`src/rtl/matrix_pkg.sv`:
```
// Shared definitions for the matrix load/store path: width ladder, error codes
// and the loader FSM state encoding.
package matrix_pkg;

    typedef enum logic [1:0] {
        S_ROW  = 2'd0,
        S_COL  = 2'd1,
        S_DATA = 2'd2
    } load_state_e;

    localparam logic [1:0] ERR_NONE    = 2'b00;
    localparam logic [1:0] ERR_DIM     = 2'b01;
    localparam logic [1:0] ERR_TIMEOUT = 2'b10;

    // Bits needed to index n entries, never less than one bit.
    function automatic int width_ladder(input int n);
        if (n <= 2)
            return 1;
        else if (n <= 4)
            return 2;
        else if (n <= 8)
            return 3;
        else if (n <= 16)
            return 4;
        else if (n <= 32)
            return 5;
        else if (n <= 64)
            return 6;
        else
            return 7;
    endfunction

    function automatic int matrix_idx_w(input int matrix_num);
        return width_ladder(matrix_num);
    endfunction

    function automatic int addr_in_w(input int max_size);
        return width_ladder(max_size * max_size);
    endfunction

    function automatic int sel_idx_w(input int matrix_num);
        return width_ladder(matrix_num);
    endfunction

endpackage

```
`src/rtl/rx_timeout_timer.sv`:
```
// Inter-byte gap timer: reload on each received byte, count while enabled,
// flag expiry once LIMIT cycles have passed since the byte was taken.
module rx_timeout_timer #(
    parameter int LIMIT = 10
) (
    input  logic clk,
    input  logic rst_n,
    input  logic srst,
    input  logic reload,
    input  logic en,
    output logic expire
);

    localparam int CW = $clog2(LIMIT + 1);

    logic [CW-1:0] cnt_r;

    // The reload value of 1 counts the byte's own cycle, so expiry lands LIMIT cycles after it.
    always_ff @(posedge clk or negedge rst_n) begin
        if (!rst_n) begin
            cnt_r <= CW'(0);
        end else if (srst) begin
            cnt_r <= CW'(0);
        end else if (reload) begin
            cnt_r <= CW'(1);
        end else if (en && (cnt_r != CW'(LIMIT - 1))) begin
            cnt_r <= cnt_r + CW'(1);
        end else begin
            cnt_r <= cnt_r;
        end
    end

    assign expire = en && (cnt_r == CW'(LIMIT - 1));

endmodule

```
`src/rtl/uart_matrix_loader.sv`:
```
// Parses framed matrices (rows, cols, row-major elements) from the UART byte
// stream and drives the write port of the multi-matrix storage.
module uart_matrix_loader
    import matrix_pkg::*;
#(
    parameter int DATA_WIDTH  = 8,
    parameter int MAX_SIZE    = 5,
    parameter int MATRIX_NUM  = 8,
    parameter int CLK_FREQ    = 100000000,
    parameter int TIMEOUT_MS  = 1000,
    localparam int MATRIX_IDX_W = matrix_idx_w(MATRIX_NUM),
    localparam int ADDR_IN_W    = addr_in_w(MAX_SIZE)
) (
    input  logic                    clk,
    input  logic                    rst_n,
    input  logic [DATA_WIDTH-1:0]   rx_data,
    input  logic                    rx_valid,
    output logic                    matrix_wr_en,
    output logic [MATRIX_IDX_W-1:0] matrix_idx,
    output logic [2:0]              store_row,
    output logic [2:0]              store_col,
    output logic [ADDR_IN_W-1:0]    wr_addr_in,
    output logic [DATA_WIDTH-1:0]   matrix_wr_data,
    output logic                    load_busy,
    output logic                    load_done,
    output logic                    load_err,
    output logic [1:0]              err_code
);

    localparam int TIMEOUT_CYCLES = CLK_FREQ / 1000 * TIMEOUT_MS;
    localparam int PROD_W         = 6;

    load_state_e              state_r;
    logic [2:0]               rows_r;
    logic [2:0]               cols_r;
    logic [PROD_W-1:0]        total_r;
    logic [ADDR_IN_W-1:0]     elem_r;
    logic [MATRIX_IDX_W-1:0]  slot_r;
    logic                     expire_s;
    logic                     dim_ok_s;
    logic                     frame_open_s;
    logic                     last_elem_s;

    assign dim_ok_s     = (rx_data >= DATA_WIDTH'(1)) && (rx_data <= DATA_WIDTH'(MAX_SIZE));
    assign frame_open_s = (state_r == S_COL) || (state_r == S_DATA);
    assign last_elem_s  = (PROD_W'(elem_r) == (total_r - PROD_W'(1)));

    rx_timeout_timer #(
        .LIMIT (TIMEOUT_CYCLES)
    ) u_timer (
        .clk    (clk),
        .rst_n  (rst_n),
        .srst   (1'b0),
        .reload (rx_valid),
        .en     (frame_open_s),
        .expire (expire_s)
    );

    // Frame parser FSM with registered write-port and status outputs; a timeout outranks a same-cycle byte.
    always_ff @(posedge clk or negedge rst_n) begin
        if (!rst_n) begin
            state_r        <= S_ROW;
            rows_r         <= 3'd0;
            cols_r         <= 3'd0;
            total_r        <= PROD_W'(0);
            elem_r         <= ADDR_IN_W'(0);
            slot_r         <= MATRIX_IDX_W'(0);
            matrix_wr_en   <= 1'b0;
            matrix_idx     <= MATRIX_IDX_W'(0);
            store_row      <= 3'd0;
            store_col      <= 3'd0;
            wr_addr_in     <= ADDR_IN_W'(0);
            matrix_wr_data <= DATA_WIDTH'(0);
            load_busy      <= 1'b0;
            load_done      <= 1'b0;
            load_err       <= 1'b0;
            err_code       <= ERR_NONE;
        end else begin
            matrix_wr_en <= 1'b0;
            load_done    <= 1'b0;
            load_err     <= 1'b0;
            if (expire_s) begin
                state_r   <= S_ROW;
                load_busy <= 1'b0;
                load_err  <= 1'b1;
                err_code  <= ERR_TIMEOUT;
            end else if (rx_valid) begin
                case (state_r)
                    S_ROW: begin
                        if (dim_ok_s) begin
                            rows_r    <= rx_data[2:0];
                            state_r   <= S_COL;
                            load_busy <= 1'b1;
                        end else begin
                            load_err <= 1'b1;
                            err_code <= ERR_DIM;
                        end
                    end
                    S_COL: begin
                        if (dim_ok_s) begin
                            cols_r  <= rx_data[2:0];
                            total_r <= PROD_W'(rows_r) * PROD_W'(rx_data[2:0]);
                            elem_r  <= ADDR_IN_W'(0);
                            state_r <= S_DATA;
                        end else begin
                            state_r   <= S_ROW;
                            load_busy <= 1'b0;
                            load_err  <= 1'b1;
                            err_code  <= ERR_DIM;
                        end
                    end
                    S_DATA: begin
                        matrix_wr_en   <= 1'b1;
                        matrix_wr_data <= rx_data;
                        wr_addr_in     <= elem_r;
                        store_row      <= rows_r;
                        store_col      <= cols_r;
                        matrix_idx     <= slot_r;
                        if (last_elem_s) begin
                            load_done <= 1'b1;
                            load_busy <= 1'b0;
                            state_r   <= S_ROW;
                            if (slot_r == MATRIX_IDX_W'(MATRIX_NUM - 1)) begin
                                slot_r <= MATRIX_IDX_W'(0);
                            end else begin
                                slot_r <= slot_r + MATRIX_IDX_W'(1);
                            end
                        end else begin
                            elem_r <= elem_r + ADDR_IN_W'(1);
                        end
                    end
                    default: begin
                        state_r   <= S_ROW;
                        load_busy <= 1'b0;
                    end
                endcase
            end else begin
                state_r <= state_r;
            end
        end
    end

endmodule

```
`config.mk`:
```
export PLATFORM = ihp-sg13g2
export DESIGN_NAME = uart_matrix_loader
export DESIGN_NICKNAME = d
export VERILOG_FILES = /design/src/rtl/matrix_pkg.sv /design/src/rtl/rx_timeout_timer.sv /design/src/rtl/uart_matrix_loader.sv
export SDC_FILE = /design/constraint.sdc
export NUM_CORES = 1
export LEC_CHECK = 0
export ABC_AREA = 0
export BUFFER_PORTS_ARGS = -buffer_cell sg13g2_buf_4
export CORE_MARGIN = 20
export CORE_UTILIZATION = 53
export DETAILED_ROUTE_END_ITERATION = 8
export PLACE_DENSITY = 0.78
export SYNTH_ARGS = -nofsm -noshare
export SYNTH_HDL_FRONTEND = slang
export SYNTH_SLANG_ARGS = --single-unit
```
`constraint.sdc`:
```
create_clock -name clk -period 1.15 [get_ports clk]
set_input_delay 0.23 -clock clk [delete_from_list [all_inputs] [get_ports clk]]
set_output_delay 0.23 -clock clk [all_outputs]
set_load 0.02 [all_outputs]
```
==> metrics.txt, run 1 <==
Synth Cell Area approximately 7100 um2; IO Pins 39; Total GRT Usage 7.89%; Slew Limit Fails 0; family with the most delay on the worst path simple AND/OR/NAND/NOR gates; die width around 160 um; R2R depth 7; LEAKAGE 272 nW; clock latency on the worst-skew pair 0.34 ns; DRT iter0 DRCs about 240; H-tree levels 4; sequential fraction of the synthesis area 53.2%; vias in the first global route between 3000 and 4000; #FFs+latches synth 77; syn nets 381; final setup vio count 70; commonest non-fill, non-tap cell in the layout buf_1; # diodes 0; Slew @ Worst Pin 0.232 ns; share of cells above drive strength 1 between 20% and 30%; compound-cell area share of the yosys netlist under 10%; post-route ant nets 0; Critical Path AT 1.61 ns; Yosys Warn Count 1; Inst Count DP 523; worst path cell trace xnor2_1 > and3_1 > a221oi_1 > nor3_2 > buf_1 > nor4_1 > mux2_1; first-pass detailed-route iteration total 4; Worst IR Drop VDD 8.66 mV; root buffer cell buf_4; Hold Fails Final Rpt 0; first-pass GRT wire length 21500 um; Metal3 routed WL 5220 um; HPWL after DPL 9580 um; chip height 156 um; failing checks fanout limit, setup timing; GR Overflow Total 0; P&R area growth vs syn 35.6%; final period utilization 121%; Max Root-Sink Buffers 2; simple-gate portion of the synthesized area 21.0%; Synth Flop Type dfrbpq_1; RSZ-0062 raised after global routing yes; crit path max fanout 4; status finished, violations left; CP Buf/Inv Count 1; Finished Layout Cells approximately 600; DR WL/cell 24.2 um; HP Class in -> reg; Initial Util 56.2%; Power Dens Cells 620 nW/um2; Final Worst Setup Slack -0.238 ns; total die area between 20000 and 25000 um2; Via-to-Cell Ratio 6.00; Worst Setup End Kind flip-flop; Post-Syn Area per Cell roughly 19 um2; Port Buffers 38; clock sinks 77; max-fanout violation count 1; CTS Hold Bufs 0; Min Clock Period, post-route 1.39 ns; largest family of logic cells by synthesized area simple AND/OR/NAND/NOR gates; top sig layer Metal5; Pwr Total 5.97 mW; Core Region 12600 um2; total number of vias between 3000 and 4000; CP Class reg -> reg; DR WL Metal4 804 um; pre-CTS setup slack -0.191 ns; Crit path depth 7; wl on Metal2 8150 um; Max Fclk 0.720 GHz; pin count of the biggest net entering global routing 17; initial antenna violation count 0; Post-Syn Instances 370; slowest stage cell, crit path mux2_1; Tap Count 0; CTS tree done; WL final about 14000 um; Max Cap Viol 0; Worst-path clk slew 0.03 ns; synth unique cells 31; Worst Setup Start Kind flip-flop; commonest cells after routing, fill and taps aside buf_1 (133), dfrbpq_1 (69), buf_4 (42); hold depth 2; Max-slew headroom 90.7%; Crit path required time 1.37 ns; Clock Skews 0.00657 ns; xor-xnor portion of the synthesized cell area 7.16%; routability-driven placement congestion ratio approximately 0.46; crit-path max cell delay 0.22 ns; CTS buffer count 17; Rows 29; Remaining DRCs 0; post-synthesis mux area share 8.70%; nets@finish approximately 590
where the power goes:
group / switching [mW] / internal (mW)
Combinational: 0.177 / 0.161
Clock: 0.718 / 1.17
Sequential: 0.0448 / 3.69
synthesized netlist by cell type, types with 8 or more instances:
library cell	number	area share, %
dfrbpq_1	77	53
nor2_1	35	3.6
mux2_1	34	8.7
nand2_1	22	2.3
xor2_1	18	3.7
inv_1	17	1.3
o21ai_1	17	2.2
xnor2_1	17	3.5
nand3_1	16	2.0
nand4_1	15	2.3
and2_1	14	1.8
nor3_1	11	1.4
a21oi_1	9	1.2
and4_1	9	1.8
nor4_1	8	1.2
registers in the layout (all words and copies together), names as in the netlist, 5 cells and up:
name and count:
u_timer.cnt_r 27, matrix_wr_data 8, total_r 6, elem_r 5, wr_addr_in 5
stage by stage:
step	util (%)	instance area, um2	hold slack [ns]	TNS, ns
floorplan	-	7140	0.260	-0.242
global placement	67.4	8510	0.275	-5.39
detailed placement	67.4	8510	0.280	-7.59
CTS	75.1	9480	0.0670	-4.62
global route	76.1	9620	0.0615	-13.54
finish	76.1	9620	0.0909	-8.34
final cells by class:
cell class | instances | area, um2
sequential | 77 | 3790
multi-input combinational | 259 | 3090
fill | 478 | 3010
timing repair buffer | 203 | 2140
clock buffer | 29 | 479
inverter | 17 | 99.8
clock inverter | 3 | 16.3
cells by family after synthesis:
logic type             Yosys count
AND/OR/NAND/NOR                154
flip-flops                      77
AO/OA/AOI/OAI                   36
XOR/XNOR                        35
buffers and inverters           34
multiplexers                    34
path summary, 6_finish.rpt:
check / startpoint / slack (ns) / to
max: total_r[2]$_DFFE_PN0P_ / -0.24 / elem_r[4]$_DFFE_PN0P_
min: rx_data[5] / 0.09 / matrix_wr_data[5]$_DFFE_PN0P_
max reg2reg: total_r[2]$_DFFE_PN0P_ / -0.24 / elem_r[4]$_DFFE_PN0P_
min reg2reg: slot_r[2]$_DFFE_PN0P_ / 0.29 / slot_r[2]$_DFFE_PN0P_
max in group asynchronous: rst_n / 0.70 / rows_r[2]$_DFFE_PN0P_
min in group asynchronous: rst_n / 0.12 / u_timer.cnt_r[11]$_DFFE_PN0P_
metal layers:
metal,track usage [%],vias up
Metal1,-,1790
Metal2,22.7,1599
Metal3,10.4,134
Metal4,0.0763,4
Metal5,0,-
timing repair:
action,CTS,global route
setup endpoints to repair,69,72
setup buffers,38,8
endpoints found under the hold margin,0,0
gates cloned,0,0
pin swaps,35,27
resized for setup,45,22
(Power assumes the default switching activity.)
==> run 2: changes to the inputs <==
--- a/config.mk
+++ b/config.mk
@@ -7,10 +7,13 @@
 export LEC_CHECK = 0
 export ABC_AREA = 0
 export BUFFER_PORTS_ARGS = -buffer_cell sg13g2_buf_4
+export CELL_PAD_IN_SITES_DETAIL_PLACEMENT = 0
+export CELL_PAD_IN_SITES_GLOBAL_PLACEMENT = 2
 export CORE_MARGIN = 20
-export CORE_UTILIZATION = 53
+export CORE_UTILIZATION = 37
 export DETAILED_ROUTE_END_ITERATION = 8
-export PLACE_DENSITY = 0.78
+export GPL_TIMING_DRIVEN = 0
+export PLACE_DENSITY_LB_ADDON = 0.1
 export SYNTH_ARGS = -nofsm -noshare
 export SYNTH_HDL_FRONTEND = slang
 export SYNTH_SLANG_ARGS = --single-unit
==> metrics.txt, run 2 (synthesis results as in run 1) <==
status finished, violations left; failing checks fanout limit, setup timing; Worst Setup End Kind flip-flop; pin count of the biggest net entering global routing 17 (unchanged); Via-to-Cell Ratio 5.96 (-0.68%); Top Registers u_timer.cnt_r (27), matrix_wr_data (8), total_r (6); Pwr Total 6.06 mW (+1.5%); Hold Crit Start rx_data[5]; total number of vias 3217 (-8.8%); Clock Skews 0.00801 ns (+0.00145 ns); worst path cell trace nor4_2 > buf_1 > nor4_2 > nor4_2 > nor3_2 > buf_8 > buf_16 > or4_1 > o21ai_1; CP Class reg -> reg; Port Buffers 38 (unchanged); hold slack 0.0870 ns (-0.00396 ns); Worst IR Drop VDD 6.41 mV (-26%); H-tree levels 4 (unchanged); total die area 31800 um2 (+31%); final core utilization 52.6% (-24 points); die width 178 um (+15%); Hold Fails Final Rpt 0 (unchanged); Max Cap Viol 0 (unchanged); clock latency on the worst-skew pair 0.34 ns (about the same); max reg flops 27 (unchanged); first-pass detailed-route iteration total 4 (unchanged); Critical Path Most Common Cell nor4_2; first-pass GRT wire length 23000 um (+7.1%); Tap Count 0 (unchanged); setup TNS -7.50 ns (+0.845 ns); Core Region 18300 um2 (+45%); CTS Hold Bufs 0 (unchanged); Biggest register u_timer.cnt_r; GR Overflow Total 0 (unchanged); Crit path required time 1.35 ns (-0.02 ns); clock sinks 77 (unchanged); IO Pins 39 (unchanged); P&R area growth vs syn 35.5% (about the same); crit path max fanout 8 (+4); root buffer cell buf_4; Slew @ Worst Pin 0.237 ns (+0.00532 ns); Rows 35 (+21%); max-fanout violation count 1 (unchanged); Final Worst Setup Slack -0.177 ns (+0.0616 ns); final period utilization 115% (-5.4 points); commonest non-fill, non-tap cell in the layout buf_1; RSZ-0062 raised after global routing yes; CTS tree done; HP Class in -> reg; Worst Setup Start Kind flip-flop; vias in the first global route 3466 (+2.9%); RR Startpoint total_r[3]$_DFFE_PN0P_; Power Dens Cells 630 nW/um2 (+1.6%); # diodes 0 (unchanged); fin area 9610 um2 (about the same); Worst-path clk slew 0.04 ns (about the same); Max-slew headroom 90.5% (-0.21 points); HPWL after DPL 9750 um (+1.8%); Initial Util 38.8% (-17 points); LEAKAGE 613 nW (+130%); DRT iter0 DRCs 152 (-38%); nets@finish 538 (-8.2%); DR WL/cell 26.5 um (+9.6%); placed cell area 7900 um2 (-7.3%); family with the most delay on the worst path simple AND/OR/NAND/NOR gates; Max Root-Sink Buffers 2 (unchanged); chip height 178 um (+15%); share of cells above drive strength 1 29.6% (+6.0 points); WL final 14300 um (+0.63%); Critical Path AT 1.53 ns (-0.08 ns); final setup vio count 68 (-2.9%); CP Buf/Inv Count 3 (+2); Total GRT Usage 6.43% (-1.5 points); routability-driven placement congestion ratio 0.462 (+0.37%); initial antenna violation count 0 (unchanged); commonest cells after routing, fill and taps aside buf_1 (87), dfrbpq_1 (53), buf_4 (46); post-route ant nets 0 (unchanged); Slew Limit Fails 0 (unchanged); Min Clock Period, post-route 1.33 ns (-0.0616 ns); Remaining DRCs 0 (unchanged); slowest stage cell, crit path dfrbpq_2; crit-path max cell delay 0.19 ns (-0.03 ns); Max Fclk 0.754 GHz (+4.6%); CTS buffer count 17 (unchanged); crit path launch total_r[3]$_DFFE_PN0P_
run 2: routing by layer:
layer	GRT usage [%]	part of all wire [%]	routed length [um]
Metal2	17.2	58	8290
Metal3	9.42	40	5760
Metal4	0	1.8	263
Metal5	0	0.035	5
run 2: worst register-to-register path: stages, from the launching register on:
cell      delay (ns)
dfrbpq_2        0.19
nor4_2          0.20
buf_1           0.12
nor4_2          0.04
nor4_2          0.16
nor3_2          0.09
buf_8           0.09
buf_16          0.07
or4_1           0.16
o21ai_1         0.06
run 2: path summary, 6_finish.rpt:
path                                                  to  depth (start not counted)  slack [ns]
setup / recovery                   elem_r[1]$_DFFE_PN0P_                          9       -0.18
hold reg to reg                    slot_r[2]$_DFFE_PN0P_                          1        0.29
setup reg to reg                   elem_r[1]$_DFFE_PN0P_                          9       -0.18
min in group asynchronous   u_timer.cnt_r[9]$_DFFE_PN0P_                          3        0.47
hold / removal             matrix_wr_data[5]$_DFFE_PN0P_                          2        0.09
max in group asynchronous   u_timer.cnt_r[5]$_DFFE_PN0P_                          5        0.11
run 2: final cells by class:
type                    instances  area (um2)
fillers                      1020        8680
flip-flops and latches         77        3820
multi-input cells             259        3120
repair buffers                140        1770
clock buffers                  29         479
plain buffers                  15         303
inverters                      17         107
clock inverters                 3        16.3
run 2: what timing repair did:
item	4_1_cts	5_1_grt
setup buffers	76	9
resized for setup	100	12
pin swaps	40	19
setup endpoints to repair	73	73
run 2: where the power goes:
part | internal (mW) | switching [mW]
clock network | 1.17 | 0.788
registers | 3.69 | 0.0403
logic | 0.173 | 0.189
run 2: per-stage QoR:
step | cells | worst slack, ns
after floorplan | 370 | -0.0345
after global placement | 408 | -0.285
after detailed placement | 436 | -0.813
after CTS | 537 | -0.179
after global routing | 540 | -0.270
final | 540 | -0.177
==> run 3: changes to the inputs <==
--- a/config.mk
+++ b/config.mk
@@ -9,11 +9,12 @@
 export BUFFER_PORTS_ARGS = -buffer_cell sg13g2_buf_4
 export CELL_PAD_IN_SITES_DETAIL_PLACEMENT = 0
 export CELL_PAD_IN_SITES_GLOBAL_PLACEMENT = 2
-export CORE_MARGIN = 20
+export CORE_MARGIN = 22
 export CORE_UTILIZATION = 37
 export DETAILED_ROUTE_END_ITERATION = 8
 export GPL_TIMING_DRIVEN = 0
 export PLACE_DENSITY_LB_ADDON = 0.1
+export RECOVER_POWER = 100
 export SYNTH_ARGS = -nofsm -noshare
 export SYNTH_HDL_FRONTEND = slang
 export SYNTH_SLANG_ARGS = --single-unit
==> metrics.txt, run 3 (synthesis results as in run 1) <==
status finished, violations left; failing checks fanout limit, setup timing; Slew @ Worst Pin 0.248 ns (+0.0107 ns); first-pass GRT wire length 22700 um (-1.4%); CTS Hold Bufs 0 (unchanged); Biggest register u_timer.cnt_r; HPWL after DPL 10000 um (+3.0%); Min Clock Period, post-route 1.37 ns (+0.0385 ns); placed cell area 7900 um2 (unchanged); RR Startpoint u_timer.cnt_r[4]$_DFFE_PN0P_; HP Class in -> reg; max reg flops 27 (unchanged); hold depth 2 (unchanged); fin area 9360 um2 (-2.6%); total die area 33300 um2 (+4.5%); DR WL/cell 27.2 um (+2.7%); total number of vias 3161 (-1.7%); Reg2Reg Setup Slack -0.22 ns (-0.04 ns); Power Dens Cells 643 nW/um2 (+2.0%); DRT iter0 DRCs 111 (-27%); Max-slew headroom 90.1% (-0.42 points); CTS buffer count 17 (unchanged); CP Class reg -> reg; share of cells above drive strength 1 23.9% (-5.8 points); family with the most delay on the worst path simple AND/OR/NAND/NOR gates; first-pass detailed-route iteration total 4 (unchanged); vias in the first global route 3364 (-2.9%); Slew Limit Fails 0 (unchanged); clock sinks 77 (unchanged); Worst IR Drop VDD 4.62 mV (-28%); max-fanout violation count 1 (unchanged); Final Worst Setup Slack -0.215 ns (-0.0385 ns); Tap Count 0 (unchanged); Rows 36 (+2.9%); Worst Setup Start Kind flip-flop; slowest stage cell, crit path dfrbpq_2; CTS tree done; Max Fclk 0.732 GHz (-2.8%); worst path cell trace nand4_1 > nor2_2 > nand4_1 > buf_4 > nand3_1 > buf_4 > buf_16 > buf_16 > buf_16 > mux2_1; setup TNS -10.07 ns (-2.58 ns); WL final 14500 um (+1.2%); final setup vio count 71 (+4.4%); final core utilization 49.7% (-2.8 points); commonest non-fill, non-tap cell in the layout buf_1; R2R depth 10 (+1); Top Registers u_timer.cnt_r (27), matrix_wr_data (8), total_r (6); Critical Path AT 1.58 ns (+0.05 ns); chip height 182 um (+2.2%); crit path launch u_timer.cnt_r[4]$_DFFE_PN0P_; RSZ-0062 raised after global routing yes; clock latency on the worst-skew pair 0.33 ns (about the same); pin count of the biggest net entering global routing 17 (unchanged); reg-to-reg endpoint cols_r[2]$_DFFE_PN0P_; die width 182 um (+2.2%); Port Buffers 38 (unchanged); H-tree levels 4 (unchanged); initial antenna violation count 0 (unchanged); P&R area growth vs syn 32.0%; Worst Setup End Kind flip-flop; crit-path max cell delay 0.19 ns (about the same); Total GRT Usage 6.06% (-0.38 points); root buffer cell buf_4; # diodes 0 (unchanged); Hold Path End matrix_wr_data[6]$_DFFE_PN0P_; Initial Util 37.7% (-1.1 points); crit path max fanout 8 (unchanged); Crit path required time 1.36 ns (about the same); commonest cells after routing, fill and taps aside buf_1 (110), dfrbpq_1 (52), mux2_1 (34); LEAKAGE 651 nW (+6.3%); Core Region 18800 um2 (+2.9%); Remaining DRCs 0 (unchanged); Via-to-Cell Ratio 5.94 (-0.26%); IO Pins 39 (unchanged); Hold Fails Final Rpt 0 (unchanged); Max Cap Viol 0 (unchanged); GR Overflow Total 0 (unchanged); routability-driven placement congestion ratio 0.474 (+2.4%); Max Root-Sink Buffers 2 (unchanged); final period utilization 119% (+3.3 points); Hold Crit Start rx_data[6]; Clock Skews 0.00931 ns (+0.00130 ns); Worst-path clk slew 0.03 ns (about the same); post-route ant nets 0 (unchanged); Critical Path Most Common Cell buf_16; CP Buf/Inv Count 5 (+2); nets@finish 530 (-1.5%)
## run 3: changes by cell type in the layout (fill, tap and decap cells not counted), moves of 2 or more
cell / previous run / this run
a21oi_1: 6 / 8
a21oi_2: 3 / 1
buf_1: 87 / 110
buf_16: 9 / 12
buf_4: 46 / 18
buf_8: 32 / 27
nor3_1: 5 / 7
nor3_2: 9 / 7
## run 3: power by group
group | switching, mW | internal [mW]
clock | 0.777 | 1.17
combinational | 0.184 | 0.150
sequential | 0.0372 | 3.69
total | 0.998 | 5.02
## run 3: area by class of cell
type / count / area [um2]
Clock inverter: 3 / 16.3
Fill cell: 1081 / 9450
Multi-Input combinational cell: 259 / 3100
Sequential cell: 77 / 3820
Inverter: 17 / 102
Buffer: 16 / 318
Clock buffer: 29 / 479
Timing Repair Buffer: 131 / 1530
## run 3: how the worst max path moves through the flow
stage / slack (ns) / cells past startpoint / end
after global placement: -0.29 / 7 / u_timer.cnt_r[18]$_DFFE_PN0P_
final: -0.22 / 10 / cols_r[2]$_DFFE_PN0P_
after detailed placement: -0.81 / 10 / matrix_wr_data[2]$_DFFE_PN0P_
after CTS: -0.19 / 10 / matrix_wr_data[2]$_DFFE_PN0P_
after global routing: -0.33 / 10 / matrix_wr_data[1]$_DFFE_PN0P_
after floorplan: -0.03 / 8 / cols_r[2]$_DFFE_PN0P_
## run 3: repair_timing
item	CTS	global route
gates resized for setup	94	12
pin swaps	49	23
setup buffers	78	10
hold endpoints to repair	0	0
endpoints found under the setup margin	73	75
## run 3: metal layers
layer   share of wire (%)  vias to the layer above  GRT usage, %  wire, um
Metal1                  -                     1674             -         -
Metal5                  0                        -             0         0
Metal2                 60                     1458          16.7      8700
Metal4               0.88                        0             0       127
Metal3                 39                       29          8.53      5670
## run 3: stage by stage
step | worst slack [ns] | instances | hold slack [ns] | power (mW)
after floorplan | -0.0345 | 370 | 0.260 | 3.93
after global placement | -0.289 | 408 | 0.281 | 4.08
after detailed placement | -0.814 | 436 | 0.275 | 4.10
after CTS | -0.192 | 532 | 0.0786 | 6.10
after global routing | -0.330 | 532 | 0.0552 | 6.21
final | -0.215 | 532 | 0.0938 | 6.01
